## config.mk

```make
export PLATFORM = ihp-sg13g2
export DESIGN_NAME = to_lower_stream
export DESIGN_NICKNAME = d
export VERILOG_FILES = /design/src/rtl/to_lower_stream.sv
export SDC_FILE = /design/constraint.sdc
export NUM_CORES = 1
export LEC_CHECK = 0
export BUFFER_PORTS_ARGS = -buffer_cell sg13g2_buf_2
export CORE_ASPECT_RATIO = 0.7
export CORE_MARGIN = 18
export CORE_UTILIZATION = 35
export CTS_BUF_LIST = sg13g2_buf_8
export DETAILED_ROUTE_END_ITERATION = 10
export SYNTH_ARGS = -nofsm -noshare
export SYNTH_HDL_FRONTEND = slang
export SYNTH_SLANG_ARGS = --single-unit
```

## constraint.sdc

```tcl
create_clock -name clk -period 5.5 [get_ports clk]
set_input_delay 1.1 -clock clk [delete_from_list [all_inputs] [get_ports clk]]
set_output_delay 1.1 -clock clk [all_outputs]
set_load 0.05 [all_outputs]
```

## src/rtl/to_lower_stream.sv

```systemverilog
// Streaming ASCII upper-to-lower case converter with an output FIFO.
// Ports: clk, rst (async, active high); in_valid/in_ready/in_data byte
// input; out_valid/out_ready/out_data byte output from the FIFO head;
// flush discards buffered bytes; char_count/conv_count are saturating
// statistics of accepted and case-converted bytes.
module to_lower_stream #(
    parameter int DEPTH = 4,
    parameter int CNT_W = 16
) (
    input  logic             clk,
    input  logic             rst,
    input  logic             in_valid,
    output logic             in_ready,
    input  logic [7:0]       in_data,
    output logic             out_valid,
    input  logic             out_ready,
    output logic [7:0]       out_data,
    input  logic             flush,
    output logic [CNT_W-1:0] char_count,
    output logic [CNT_W-1:0] conv_count
);

    localparam int AW = $clog2(DEPTH);
    localparam logic [AW:0] OCC_MAX = DEPTH[AW:0];

    typedef enum logic {
        RUN,
        FLUSH
    } state_t;

    state_t        state;
    logic [7:0]    mem [DEPTH];
    logic [AW-1:0] wr_ptr;
    logic [AW-1:0] rd_ptr;
    logic [AW:0]   occ;

    logic       full;
    logic       empty;
    logic       is_upper;
    logic [7:0] conv_data;
    logic       wr;
    logic       rd;

    assign full  = (occ == OCC_MAX);
    assign empty = (occ == '0);

    assign is_upper  = (in_data >= 8'h41) && (in_data <= 8'h5A);
    assign conv_data = is_upper ? (in_data | 8'h20) : in_data;

    // rst gates in_ready directly so it is low for the whole reset
    // interval, not just from the next edge.
    assign in_ready  = !rst && !full && !flush && (state == RUN);
    assign out_valid = !empty;
    assign out_data  = mem[rd_ptr];

    // A read in a flush cycle is discarded along with the rest.
    assign wr = in_valid && in_ready;
    assign rd = out_valid && out_ready && !flush;

    always_ff @(posedge clk or posedge rst) begin
        if (rst) begin
            state <= RUN;
        end else if (flush) begin
            state <= FLUSH;
        end else begin
            state <= RUN;
        end
    end

    always_ff @(posedge clk or posedge rst) begin
        if (rst) begin
            for (int i = 0; i < DEPTH; i++) begin
                mem[i] <= 8'h00;
            end
        end else if (wr) begin
            mem[wr_ptr] <= conv_data;
        end
    end

    always_ff @(posedge clk or posedge rst) begin
        if (rst) begin
            wr_ptr <= '0;
            rd_ptr <= '0;
            occ    <= '0;
        end else if (flush) begin
            wr_ptr <= '0;
            rd_ptr <= '0;
            occ    <= '0;
        end else begin
            // DEPTH is a power of two, so natural overflow wraps.
            if (wr) begin
                wr_ptr <= wr_ptr + 1'b1;
            end
            if (rd) begin
                rd_ptr <= rd_ptr + 1'b1;
            end
            unique case ({wr, rd})
                2'b10:   occ <= occ + 1'b1;
                2'b01:   occ <= occ - 1'b1;
                default: occ <= occ;
            endcase
        end
    end

    always_ff @(posedge clk or posedge rst) begin
        if (rst) begin
            char_count <= '0;
            conv_count <= '0;
        end else if (wr) begin
            if (char_count != '1) begin
                char_count <= char_count + 1'b1;
            end
            if (is_upper && (conv_count != '1)) begin
                conv_count <= conv_count + 1'b1;
            end
        end
    end

endmodule

```

# ---- Word level (Yosys, flattened, before mapping)
# Cells that the tools add are included.
# Widths: inputs -> output; s select.
dict set report totals {
  reg_bits 72
  inputBits 13
  out_inout_bits 42
  wordCells 62
}
dict set report classes {
  addsub 6
  magnitude_cmp 5
  n_eq_ne 5
  n_mux 14
  n_bitwise 3
  reduce_logical 19
}
# operator n
set op_table {}
lappend op_table {{$add 16x1->16 const B} 2}
lappend op_table {{$bwmux 32} 1}
lappend op_table {{$ne 16x16->1 const B} 2}
lappend op_table {{$mux 8} 3}
lappend op_table {{$bmux 8 s2} 1}
lappend op_table {{$demux 8 s2} 1}
lappend op_table {{$logic_and 1x1->1} 9}
lappend op_table {{$ge 8x7->1 const B} 1}
lappend op_table {{$le 8x7->1 const B} 1}
lappend op_table {{$mux 2} 4}
lappend op_table {{$ge 3x3->1 const B} 2}
lappend op_table {{$mux 6} 1}
lappend op_table {{$not 2->3} 2}
lappend op_table {{$pmux 3 s2} 1}
lappend op_table {{$add 2x1->2 const B} 2}
lappend op_table {{$logic_not 1->1} 4}
lappend op_table {{$reduce_and 2->1} 2}
lappend op_table {{$reduce_bool 2->1} 2}
lappend op_table {{$add 3x1->3 const B} 1}
lappend op_table {{$eq 3x3->1 const B} 1}
lappend op_table {{$logic_not 3->1} 1}
lappend op_table {{$lt 3x1->1 const B} 1}
lappend op_table {{$mux 3} 1}
lappend op_table {{$reduce_bool 3->1} 1}
lappend op_table {{5 further kinds} 5}

# ---- Logic depth before layout (Yosys ltp)
# Gate-level depths: netlist of the first run.
dict set report logic_depth {
  depth_word 9
  ltp_mapped 9
  ltp_nobuf 6
}

# ---- Worst setup path before layout of the first run
# No wires, ideal clock.
dict set report synth_timing {
  kind {in2out}
  start {input port flush}
  end {output port in_ready}
  t_arrival_ns 1.439
  required_time_ns 4.400
  setup_slack_ns 2.961
  cell_stages 2
  path_buffers 0
  path_cell_list {nor3_2 -> and2_1}
}
dict set report synth_between {
  elab_chain_len 3
}
# item line_no
set synth_lines {}
lappend synth_lines {{start: declaration} 18} ;# input logic flush,
lappend synth_lines {{$logic_not 1->1} 52} ;# assign in_ready = !rst && !full && !flush && (state == RUN);
lappend synth_lines {{$logic_and 1x1->1 (2 in series)} 52}
lappend synth_lines {{end: declaration} 13} ;# output logic in_ready,
# Every way passes these cells.

# ---- Final worst setup path of the first run
# Same ends and word-level chain as after synthesis.

==> metrics.md, run 1 <==
| Metric | Value |
|---|---|
| Vias in the first global route | `approximately 2.4k` |
| First-pass GRT wire length | `~16000 µm` |
| Clk slew on worst S/H paths | `around 0.030 ns` |
| Share of layout cells above drive strength 1 | `about a fifth` |
| Leading area contributor after synthesis | `dfrbpq_1` |
| Most numerous cell on the critical path | `buf_2` |
| Area growth syn-to-layout | `16.4%` |
| Worst path top cell family by delay | `simple AND/OR/NAND/NOR gates` |
| 1st-iter DRT viols | `approximately 130` |
| Post-synthesis register bit count | `72` |
| Resized Gates After CTS | `0` |
| Power per cell area | `roughly 180 nW/µm²` |
| CP Cell Sequence | `buf_2 > nor3_2 > and2_1 > buf_2` |
| Crit-path max cell delay | `0.14 ns` |
| Startpoint Class | `input port` |
| Ant. Diodes | `0` |
| Clock latency on the worst-skew pair | `between 0.2 and 0.25 ns` |
| Final Cycle Share | `between 40% and 50%` |
| Final Hold Viols | `0` |
| CTS Buf Count | `17` |
| Die X | `193 µm` |
| Mapped Nets | `293` |
| Clk Tree Root Cell | `buf_8` |
| Hold_buf cts | `0` |
| Reg2Reg Setup Slack | `3.92 ns` |
| Max Cap Violations | `0` |
| Final worst setup slack | `~2.9 ns` |
| Final setup violation count | `0` |
| Leak Pwr | `635 nW` |
| Fmax | `380 MHz` |
| Die Area | `around 28000 µm²` |
| # rows | `28` |
| Gate Count Post-Synth | `280` |
| Post-CTS Setup Bufs | `0` |
| Fin nets | `between 300 and 400` |
| Via density | `6.10` |
| Worst r2r src | `state` |
| Ys Warns | `1` |
| H-tree depth | `4` |
| Worst slew margin | `between 80% and 90%` |
| Status | `finished, violations left` |
| Final ANT Viol Nets | `0` |
| Final WL | `~10000 µm` |
| Peak VDD IR | `about 2900 µV` |
| Min cycle time layout | `roughly 2.6 ns` |
| Worst Path Buf+Inv | `2` |
| Drt drc | `0` |
| GPL Wtd Cong | `just over 0.5` |
| Hold Path Class | `reg -> reg` |
| # Taps | `0` |
| Synth Area per Inst | `21.6 µm²` |
| Final HPWL DP | `7610 µm` |
| Final Max Slew Viols | `0` |
| WL/cell | `about 28 µm` |
| Worst Tran Pin Value | `0.437 ns` |
| Initial antenna violation count | `0` |
| Setup CP Type | `in -> out` |
| Vias | `~2.3k` |
| Largest net degree at the start of global routing | `17` |
| Overflow after GRT | `0` |
| CP endpoint kind | `output port` |
| Post-synthesis cell type count | `28` |
| RSZ-0062 raised after global routing | `no` |
| Drt first pass iters | `4` |
| FF-to-FF path depth | `6` |
| Worst reg2reg endpoint | `conv_count[12]` |
| Fin Clk Skew | `about 0.0031 ns` |
| Worst Hold Path Cells | `2` |
| Setup tns final | `0 ns` |
| Post-place setup slack | `about 2.8 ns` |
| Register area share after synthesis | `about 60%` |
| Cell Area, Synth | `a little over 6000 µm²` |
| Worst EP required | `between 4 and 5 ns` |
| Yosys top cell area share | `between 50 and 60%` |
| Clock sink count | `~70` |
| Hold Path Origin | `mem[16]` |
| Initial Utilization | `a little over a third` |
| Critical path's slowest cell | `buf_2` |
| CP arrival | `roughly 1.5 ns` |
| Max-fanout violation count | `1` |
| Die height | `~150 µm` |
| Filler cells | `1001` |
| GRT Total Usage | `5.08%` |
| Num ports | `55` |
| Hold path endpoint | `mem[16]` |
| Failing checks | `fanout limit` |
| Buffers on Ports | `54` |
| Total core area | `16600 µm²` |
| Area contributors post-synth | `dfrbpq_1 (58%), mux2_1 (9.9%), mux4_1 (5.0%)` |
| CTS tree | `built` |
| CTS max path bufs | `2` |
| Crit-path max FO | `3` |
[report_power, final]
group / switching, mW / internal (mW)
Sequential: 0.0216 / 0.755
Clock: 0.145 / 0.229
Combinational: 0.0831 / 0.0477
Total: 0.250 / 1.03
[registers in the layout, indices dropped and copies added (netlist names)]
signal and cells:
mem 32, char_count 16, conv_count 16, occ 3, rd_ptr 2, wr_ptr 2
state 1
[kinds of logic (layout without fill, tap and decap cells)]
| logic type | after synthesis | in the layout | synth area share (%) |
|---|---|---|---|
| simple gates | 107 | 107 | 15.8 |
| flops | 72 | 72 | 58.3 |
| mux | 41 | 41 | 14.9 |
| xor+xnor | 24 | 24 | 5.75 |
| compound gates | 20 | 20 | 3.36 |
| buf+inv | 16 | 105 | 1.95 |
[cells in the final DEF, fill, tap and decap left out, drive strengths merged]
| cell | netlist | layout |
|---|---|---|
| buf | 8 | 89 |
| dfrbpq | 72 | 72 |
| mux2 | 33 | 33 |
| nand2 | 24 | 24 |
| nor2 | 19 | 19 |
| nand3 | 18 | 18 |
| xnor2 | 17 | 17 |
| inv | 8 | 16 |
| nand2b | 8 | 8 |
| mux4 | 8 | 8 |
| and2 | 7 | 7 |
| xor2 | 7 | 7 |
| a21oi | 7 | 7 |
| o21ai | 7 | 7 |
| nor3 | 7 | 7 |
| nor2b | 6 | 6 |
| nand4 | 6 | 6 |
| nor4 | 5 | 5 |
| a21o | 4 | 4 |
| or2 | 3 | 3 |
| nand3b | 2 | 2 |
| a22oi | 1 | 1 |
| a221oi | 1 | 1 |
| or3 | 1 | 1 |
| and4 | 1 | 1 |
[worst max-delay path by stage]
stage,cells after the start,start,slack (ns),to
after floorplan,1,rst,2.94,char_count[0]
after global placement,4,flush,2.87,in_ready
after detailed placement,7,flush,2.84,conv_count[12]
after CTS,4,flush,2.87,in_ready
after global routing,4,flush,2.83,in_ready
final,4,flush,2.87,in_ready
[worst min-delay path, stage by stage, from the launching register on]
cell,delay (ns)
dfrbpq_1,0.17
nand2_1,0.04
o21ai_1,0.04
[through the flow]
step                      hold WS [ns]  power [mW]  utilization, %  instances  instance area, µm²
after floorplan                  0.262       0.872               -        280                6050
after global placement           0.276       0.913            39.7        344                6600
after detailed placement         0.279       0.915            39.7        344                6600
after CTS                        0.287        1.29            42.4        369                7050
after global routing             0.301        1.33            42.4        369                7050
final                            0.286        1.28            42.4        369                7050
[routing by layer]
layer	vias to the layer above	routed length, µm	track usage, %
Metal5	-	5	0
Metal1	1222	-	-
Metal4	3	131	0
Metal2	999	5020	11.1
Metal3	26	5080	9.34
[synthesized netlist by cell type]
cell and instances:
nor2b_1 6, buf_8 1, o21ai_1 7, nand2_1 24, nand3b_1 2, xor2_1 7, nor3_1 5, inv_1 8
a221oi_1 1, dfrbpq_1 72, nand4_1 6, or2_1 3, nor4_2 1, mux4_1 8, nand2b_1 8, buf_1 7
or3_1 1, mux2_1 33, nor3_2 2, a22oi_1 1, xnor2_1 17, a21oi_1 7, nand3_1 18, and2_1 7
nor2_1 19, and4_1 1, nor4_1 4, a21o_1 4
[cell type report]
type	count	area [µm²]	area share, %
multi-input combinational	192	2410	34.2
timing repair buffer	72	621	8.81
sequential	72	3530	50.1
clock inverter	8	43.5	0.618
inverter	8	43.5	0.618
clock buffer	17	401	5.69
(Power assumes the default switching activity.)
==> run 2, diff against run 1 <==
==> constraint.sdc (replaced) <==
create_clock -name clk -period 2.3 [get_ports clk]
set_input_delay 0.46 -clock clk [delete_from_list [all_inputs] [get_ports clk]]
set_output_delay 0.46 -clock clk [all_outputs]
set_load 0.05 [all_outputs]
==> run 2 against run 1 <==
  * The flow still finishes with violations (fanout limit)
  * Via count decreased by 0.53%
  * Core utilization increased by 0.055 points
  * Wire length grew 0.75%
  * Highest routed layer is now Metal4
  * Critical endpoint is now conv_count[12]
  * Critical path depth rose by 3
==> metrics.md, run 2 (synthesized netlist as in run 1, its figures left out) <==
| Metric | Value |
|---|---|
| Failing checks | `fanout limit` |
| Drt first pass iters | `4` |
| Buffers on Ports | `between 50 and 60` |
| Worst EP required | `roughly 2.4 ns` |
| Share of layout cells above drive strength 1 | `approximately a fifth` |
| Ant. Diodes | `0` |
| Most frequent cells in the layout | `dfrbpq_1 (72), buf_2 (55), mux2_1 (33)` |
| Peak VDD IR | `4020 µV` |
| Final Hold Viols | `0` |
| CP arrival | `1.89 ns` |
| Post-Layout Inst Area | `just over 7000 µm²` |
| Worst reg2reg endpoint | `conv_count[12]` |
| 1st-iter DRT viols | `~120` |
| Clock sink count | `72` |
| Placed cell area | `around 6600 µm²` |
| Overflow after GRT | `0` |
| Largest registers | `mem (32), char_count (16), conv_count (16)` |
| Leak Pwr | `between 600 and 700 nW` |
| Worst Hold Path Cells | `2` |
| Worst Tran Pin Value | `0.450 ns` |
| # Taps | `0` |
| Vias in the first global route | `2470` |
| RSZ-0062 raised after global routing | `no` |
| CTS tree | `built` |
| Wire length on Metal3 | `about 5200 µm` |
| GPL Wtd Cong | `0.500` |
| GRT Total Usage | `~5.2%` |
| Worst r2r src | `state` |
| Drt drc | `0` |
| CTS max path bufs | `2` |
| CP endpoint kind | `flip-flop` |
| Resized Gates After CTS | `0` |
| Hold_buf cts | `0` |
| Num ports | `55` |
| Fmax | `~560 MHz` |
| Final ANT Viol Nets | `0` |
| Most common cell after layout, fill and taps aside | `dfrbpq_1` |
| First-pass GRT wire length | `approximately 16000 µm` |
| Status | `finished, violations left` |
| Min cycle time layout | `roughly 1.8 ns` |
| Max FFs per register | `32` |
| Final Cycle Share | `77.3%` |
| WL/cell | `~28 µm` |
| Fin Clk Skew | `just over 0.006 ns` |
| Hold Path Origin | `mem[0]` |
| Final WL | `a little over 10000 µm` |
| Hold path endpoint | `mem[0]` |
| # rows | `28` |
| Setup CP Type | `in -> reg` |
| Die Area | `28200 µm²` |
| Initial antenna violation count | `0` |
| H-tree depth | `4` |
| Fin nets | `377` |
| Setup tns final | `0 ns` |
| Worst slew margin | `between 80% and 90%` |
| Power per cell area | `434 nW/µm²` |
| Clk Tree Root Cell | `buf_8` |
| Max Cap Violations | `0` |
| CTS Buf Count | `17` |
| Total core area | `16600 µm²` |
| Crit-path max FO | `7` |
| Startpoint Class | `input port` |
| Clock latency on the worst-skew pair | `between 0.2 and 0.25 ns` |
| Area growth syn-to-layout | `16.5%` |
| Die X | `roughly 190 µm` |
| Routed wl Metal4 | `about 28 µm` |
| Post-Layout Cell Count | `370` |
| FF-to-FF path depth | `6` |
| Reg2Reg Setup Slack | `~0.67 ns` |
| Vias | `~2.2k` |
| Clk slew on worst S/H paths | `~0.030 ns` |
| Final Max Slew Viols | `0` |
| Via density | `between 6 and 7` |
| Initial Utilization | `36.4%` |
| Cells after DPL | `345` |
| Hold Path Class | `reg -> reg` |
| Max-fanout violation count | `1` |
| Die height | `approximately 150 µm` |
| Final HPWL DP | `between 7000 and 8000 µm` |
| Routed length on Metal2 | `around 5000 µm` |
| Largest net degree at the start of global routing | `17` |
| Post-CTS Setup Bufs | `0` |
| Final setup violation count | `0` |
| Largest register by flop count | `mem` |
## run 2: area by class of cell
type	instances	area (µm²)
Clock inverter	8	43.5
Fill cell	997	9560
Clock buffer	17	401
Sequential cell	72	3530
Inverter	8	43.5
Multi-Input combinational cell	192	2410
Timing Repair Buffer	73	630
## run 2: worst max path at each step
stage                         start        endpoint  slack (ns)  depth (start not counted)
after floorplan                 rst   char_count[0]        0.38                          1
after global placement        flush  conv_count[11]        0.36                          7
after detailed placement      flush  conv_count[12]        0.28                          7
after CTS                 rd_ptr[0]     out_data[5]        0.53                          3
after global routing          flush  conv_count[12]        0.44                          7
final                         flush  conv_count[12]        0.52                          7
## run 2: metal layers
metal,track usage (%),part of all wire (%),up-vias
Metal1,-,-,1221
Metal4,0,0.27,0
Metal5,0,0,-
Metal2,11.2,49,1011
Metal3,9.69,51,6
## run 2: power breakdown
group | switching, mW | internal (mW)
combinational | 0.199 | 0.115
clock | 0.347 | 0.547
sequential | 0.0494 | 1.81
## run 2: worst max-delay path, stage by stage
cell     delay [ns]
buf_2          0.07
nor3_2         0.11
and2_1         0.21
nand4_1        0.33
nor4_2         0.38
nand4_1        0.21
xnor2_1        0.12
## run 2: metrics by stage
stage | total power [mW] | util, % | worst slack (ns) | hold slack, ns
finish | 3.06 | 42.5 | 0.521 | 0.285
floorplan | 2.09 | - | 0.378 | 0.262
global route | 3.18 | 42.5 | 0.435 | 0.307
detailed placement | 2.19 | 39.8 | 0.284 | 0.278
CTS | 3.09 | 42.5 | 0.526 | 0.286
global placement | 2.18 | 39.8 | 0.362 | 0.273
==> run 3, diff against run 2 <==
==> constraint.sdc (replaced) <==
create_clock -name clk -period 1.8 [get_ports clk]
set_input_delay 0.36 -clock clk [delete_from_list [all_inputs] [get_ports clk]]
set_output_delay 0.36 -clock clk [all_outputs]
set_load 0.05 [all_outputs]
==> run 3 against run 2 <==
  * The flow still finishes with violations (fanout limit)
  * Critical path depth fell by 4
  * Register-to-register slack got worse by 0.34 ns
  * Critical path type is now reg -> out
  * Wire length is 0.80% lower
  * Core utilization rose by 0.50 points
  * Largest power group unchanged
  * Sequential share of layout area shrank 0.58 points
  * Worst hold slack worse by 0.0020 ns
  * Count of clock-buffer cells in the layout did not move
  * Clock power up 27%
  * Worst setup slack got worse by 0.27 ns
  * Global-route usage about the same
==> metrics.md, run 3 (synthesized netlist as in run 1, its figures left out) <==
| Metric | Value |
|---|---|
| # rows | `28` |
| Drt first pass iters | `4` |
| Fin Clk Skew | `roughly 0.0077 ns` |
| 1st-iter DRT viols | `133` |
| Max Cap Violations | `0` |
| FF-to-FF path depth | `6` |
| GRT Total Usage | `between 5 and 6%` |
| GPL Wtd Cong | `0.500` |
| CTS tree | `built` |
| Buffers on Ports | `54` |
| Max-fanout violation count | `1` |
| Overflow after GRT | `0` |
| Die X | `about 190 µm` |
| Final setup violation count | `0` |
| Register area | `between 3000 and 4000 µm²` |
| Setup CP Type | `reg -> out` |
| # Taps | `0` |
| Ant. Diodes | `0` |
| Final Cycle Share | `a little under nine tenths` |
| Routed length on Metal2 | `between 4000 and 5000 µm` |
| Largest register by flop count | `mem` |
| Status | `finished, violations left` |
| Failing checks | `fanout limit` |
| Smallest hold slack | `between 0.2 and 0.3 ns` |
| Min cycle time layout | `~1.6 ns` |
| Total core area | `16600 µm²` |
| CTS max path bufs | `2` |
| Via density | `6.04` |
| CP endpoint kind | `output port` |
| Final Hold Viols | `0` |
| Post-CTS Setup Bufs | `0` |
| Filler cells | `983` |
| Worst slew margin | `between 80% and 90%` |
| CTS Buf Count | `17` |
| Final Max Slew Viols | `0` |
| Clk Tree Root Cell | `buf_8` |
| Startpoint Class | `flip-flop` |
| WL/cell | `around 27 µm` |
| Vias in the first global route | `approximately 2.6k` |
| Power per cell area | `roughly 550 nW/µm²` |
| Final ANT Viol Nets | `0` |
| Fin nets | `approximately 390` |
| First-pass GRT wire length | `16400 µm` |
| Worst Hold Path Cells | `2` |
| Crit-path max cell delay | `roughly 0.36 ns` |
| Vias | `2303` |
| Peak VDD IR | `between 5000 and 6000 µV` |
| Final WL | `between 10000 and 15000 µm` |
| Worst Tran Pin Value | `~0.31 ns` |
| H-tree depth | `4` |
| Multi-input gate area | `2410 µm²` |
| Routed wl Metal4 | `~55 µm` |
| Most frequent cells in the layout | `dfrbpq_1 (72), buf_2 (56), mux2_1 (33)` |
| Critical path's slowest cell | `dfrbpq_1` |
| Final HPWL DP | `between 7000 and 8000 µm` |
| Clock latency on the worst-skew pair | `between 0.2 and 0.25 ns` |
| Hold Path Class | `reg -> reg` |
| Largest registers | `mem (32), char_count (16), conv_count (16)` |
| CP arrival | `1.19 ns` |
| Wire length on Metal3 | `between 5000 and 6000 µm` |
| Share of layout cells above drive strength 1 | `20.2%` |
| Resized Gates After CTS | `0` |
| Most common cell after layout, fill and taps aside | `dfrbpq_1` |
| Most numerous cell on the critical path | `buf_2` |
| RSZ-0062 raised after global routing | `no` |
| Drt drc | `0` |
| Fmax | `644 MHz` |
| Largest net degree at the start of global routing | `17` |
| Max FFs per register | `32` |
| CP Cell Sequence | `buf_2 > mux4_1 > buf_2` |
| Leak Pwr | `632 nW` |
| Die Area | `roughly 28000 µm²` |
| Area growth syn-to-layout | `17.9%` |
| Crit-path max FO | `7` |
| Hold_buf cts | `0` |
| Clock sink count | `72` |
| Num ports | `55` |
| Worst EP required | `~1.4 ns` |
| Initial Utilization | `a little over a third` |
| Initial antenna violation count | `0` |
| Setup tns final | `0 ns` |
| Clk slew on worst S/H paths | `~0.03 ns` |
| Die height | `between 100 and 150 µm` |
run 3: cell types whose count changed in the layout (fill, tap and decap cells not counted):
| cell | before | now |
|---|---|---|
| inv_1 | 16 | 15 |
| inv_2 | 0 | 1 |
| buf_1 | 18 | 28 |
| buf_2 | 55 | 56 |
run 3: worst max-delay path: cells and delay by family (launching register included):
kind | cells | cell delay [ns]
buffers and inverters | 2 | 0.36
multiplexers | 1 | 0.25
flip-flops | 1 | 0.36
run 3: path summary, 6_finish.rpt:
| path | endpoint | slack (ns) | start |
|---|---|---|---|
| worst max register to register | conv_count[11] | 0.33 | state |
| worst min-delay path | mem[0] | 0.28 | mem[0] |
| worst max-delay path | out_data[2] | 0.25 | rd_ptr[0] |
| max in group asynchronous | mem[7] | 0.90 | rst |
| worst min register to register | mem[0] | 0.28 | mem[0] |
| min in group asynchronous | char_count[11] | 0.57 | rst |
run 3: routing by layer:
metal	track usage, %	part of all wire (%)	vias up
Metal1	-	-	1239
Metal2	10.6	47	1054
Metal3	9.94	52	10
Metal4	0.0778	0.54	0
Metal5	0	0	-
run 3: stage by stage:
step | instance area (µm²) | worst slack (ns) | power, mW | utilization, % | cells
2_1_floorplan | 6060 | 0.218 | 2.66 | - | 280
3_3_place_gp | 6690 | 0.119 | 2.79 | 40.3 | 356
3_5_place_dp | 6690 | 0.0617 | 2.80 | 40.3 | 356
4_1_cts | 7140 | 0.207 | 3.94 | 43.0 | 381
5_1_grt | 7140 | 0.152 | 4.04 | 43.0 | 381
6_report | 7140 | 0.247 | 3.92 | 43.0 | 381
run 3: area by class of cell:
type | count | share of cell area [%]
repair buffers | 84 | 9.96
clock inverters | 8 | 0.610
multi-input cells | 192 | 33.8
clock buffers | 17 | 5.62
flip-flops and latches | 72 | 49.4
inverters | 8 | 0.635
run 3: where the power goes:
part           switching (mW)  internal [mW]
Clock                   0.444          0.699
Sequential             0.0651           2.31
Combinational           0.252          0.148
Total                   0.762           3.16
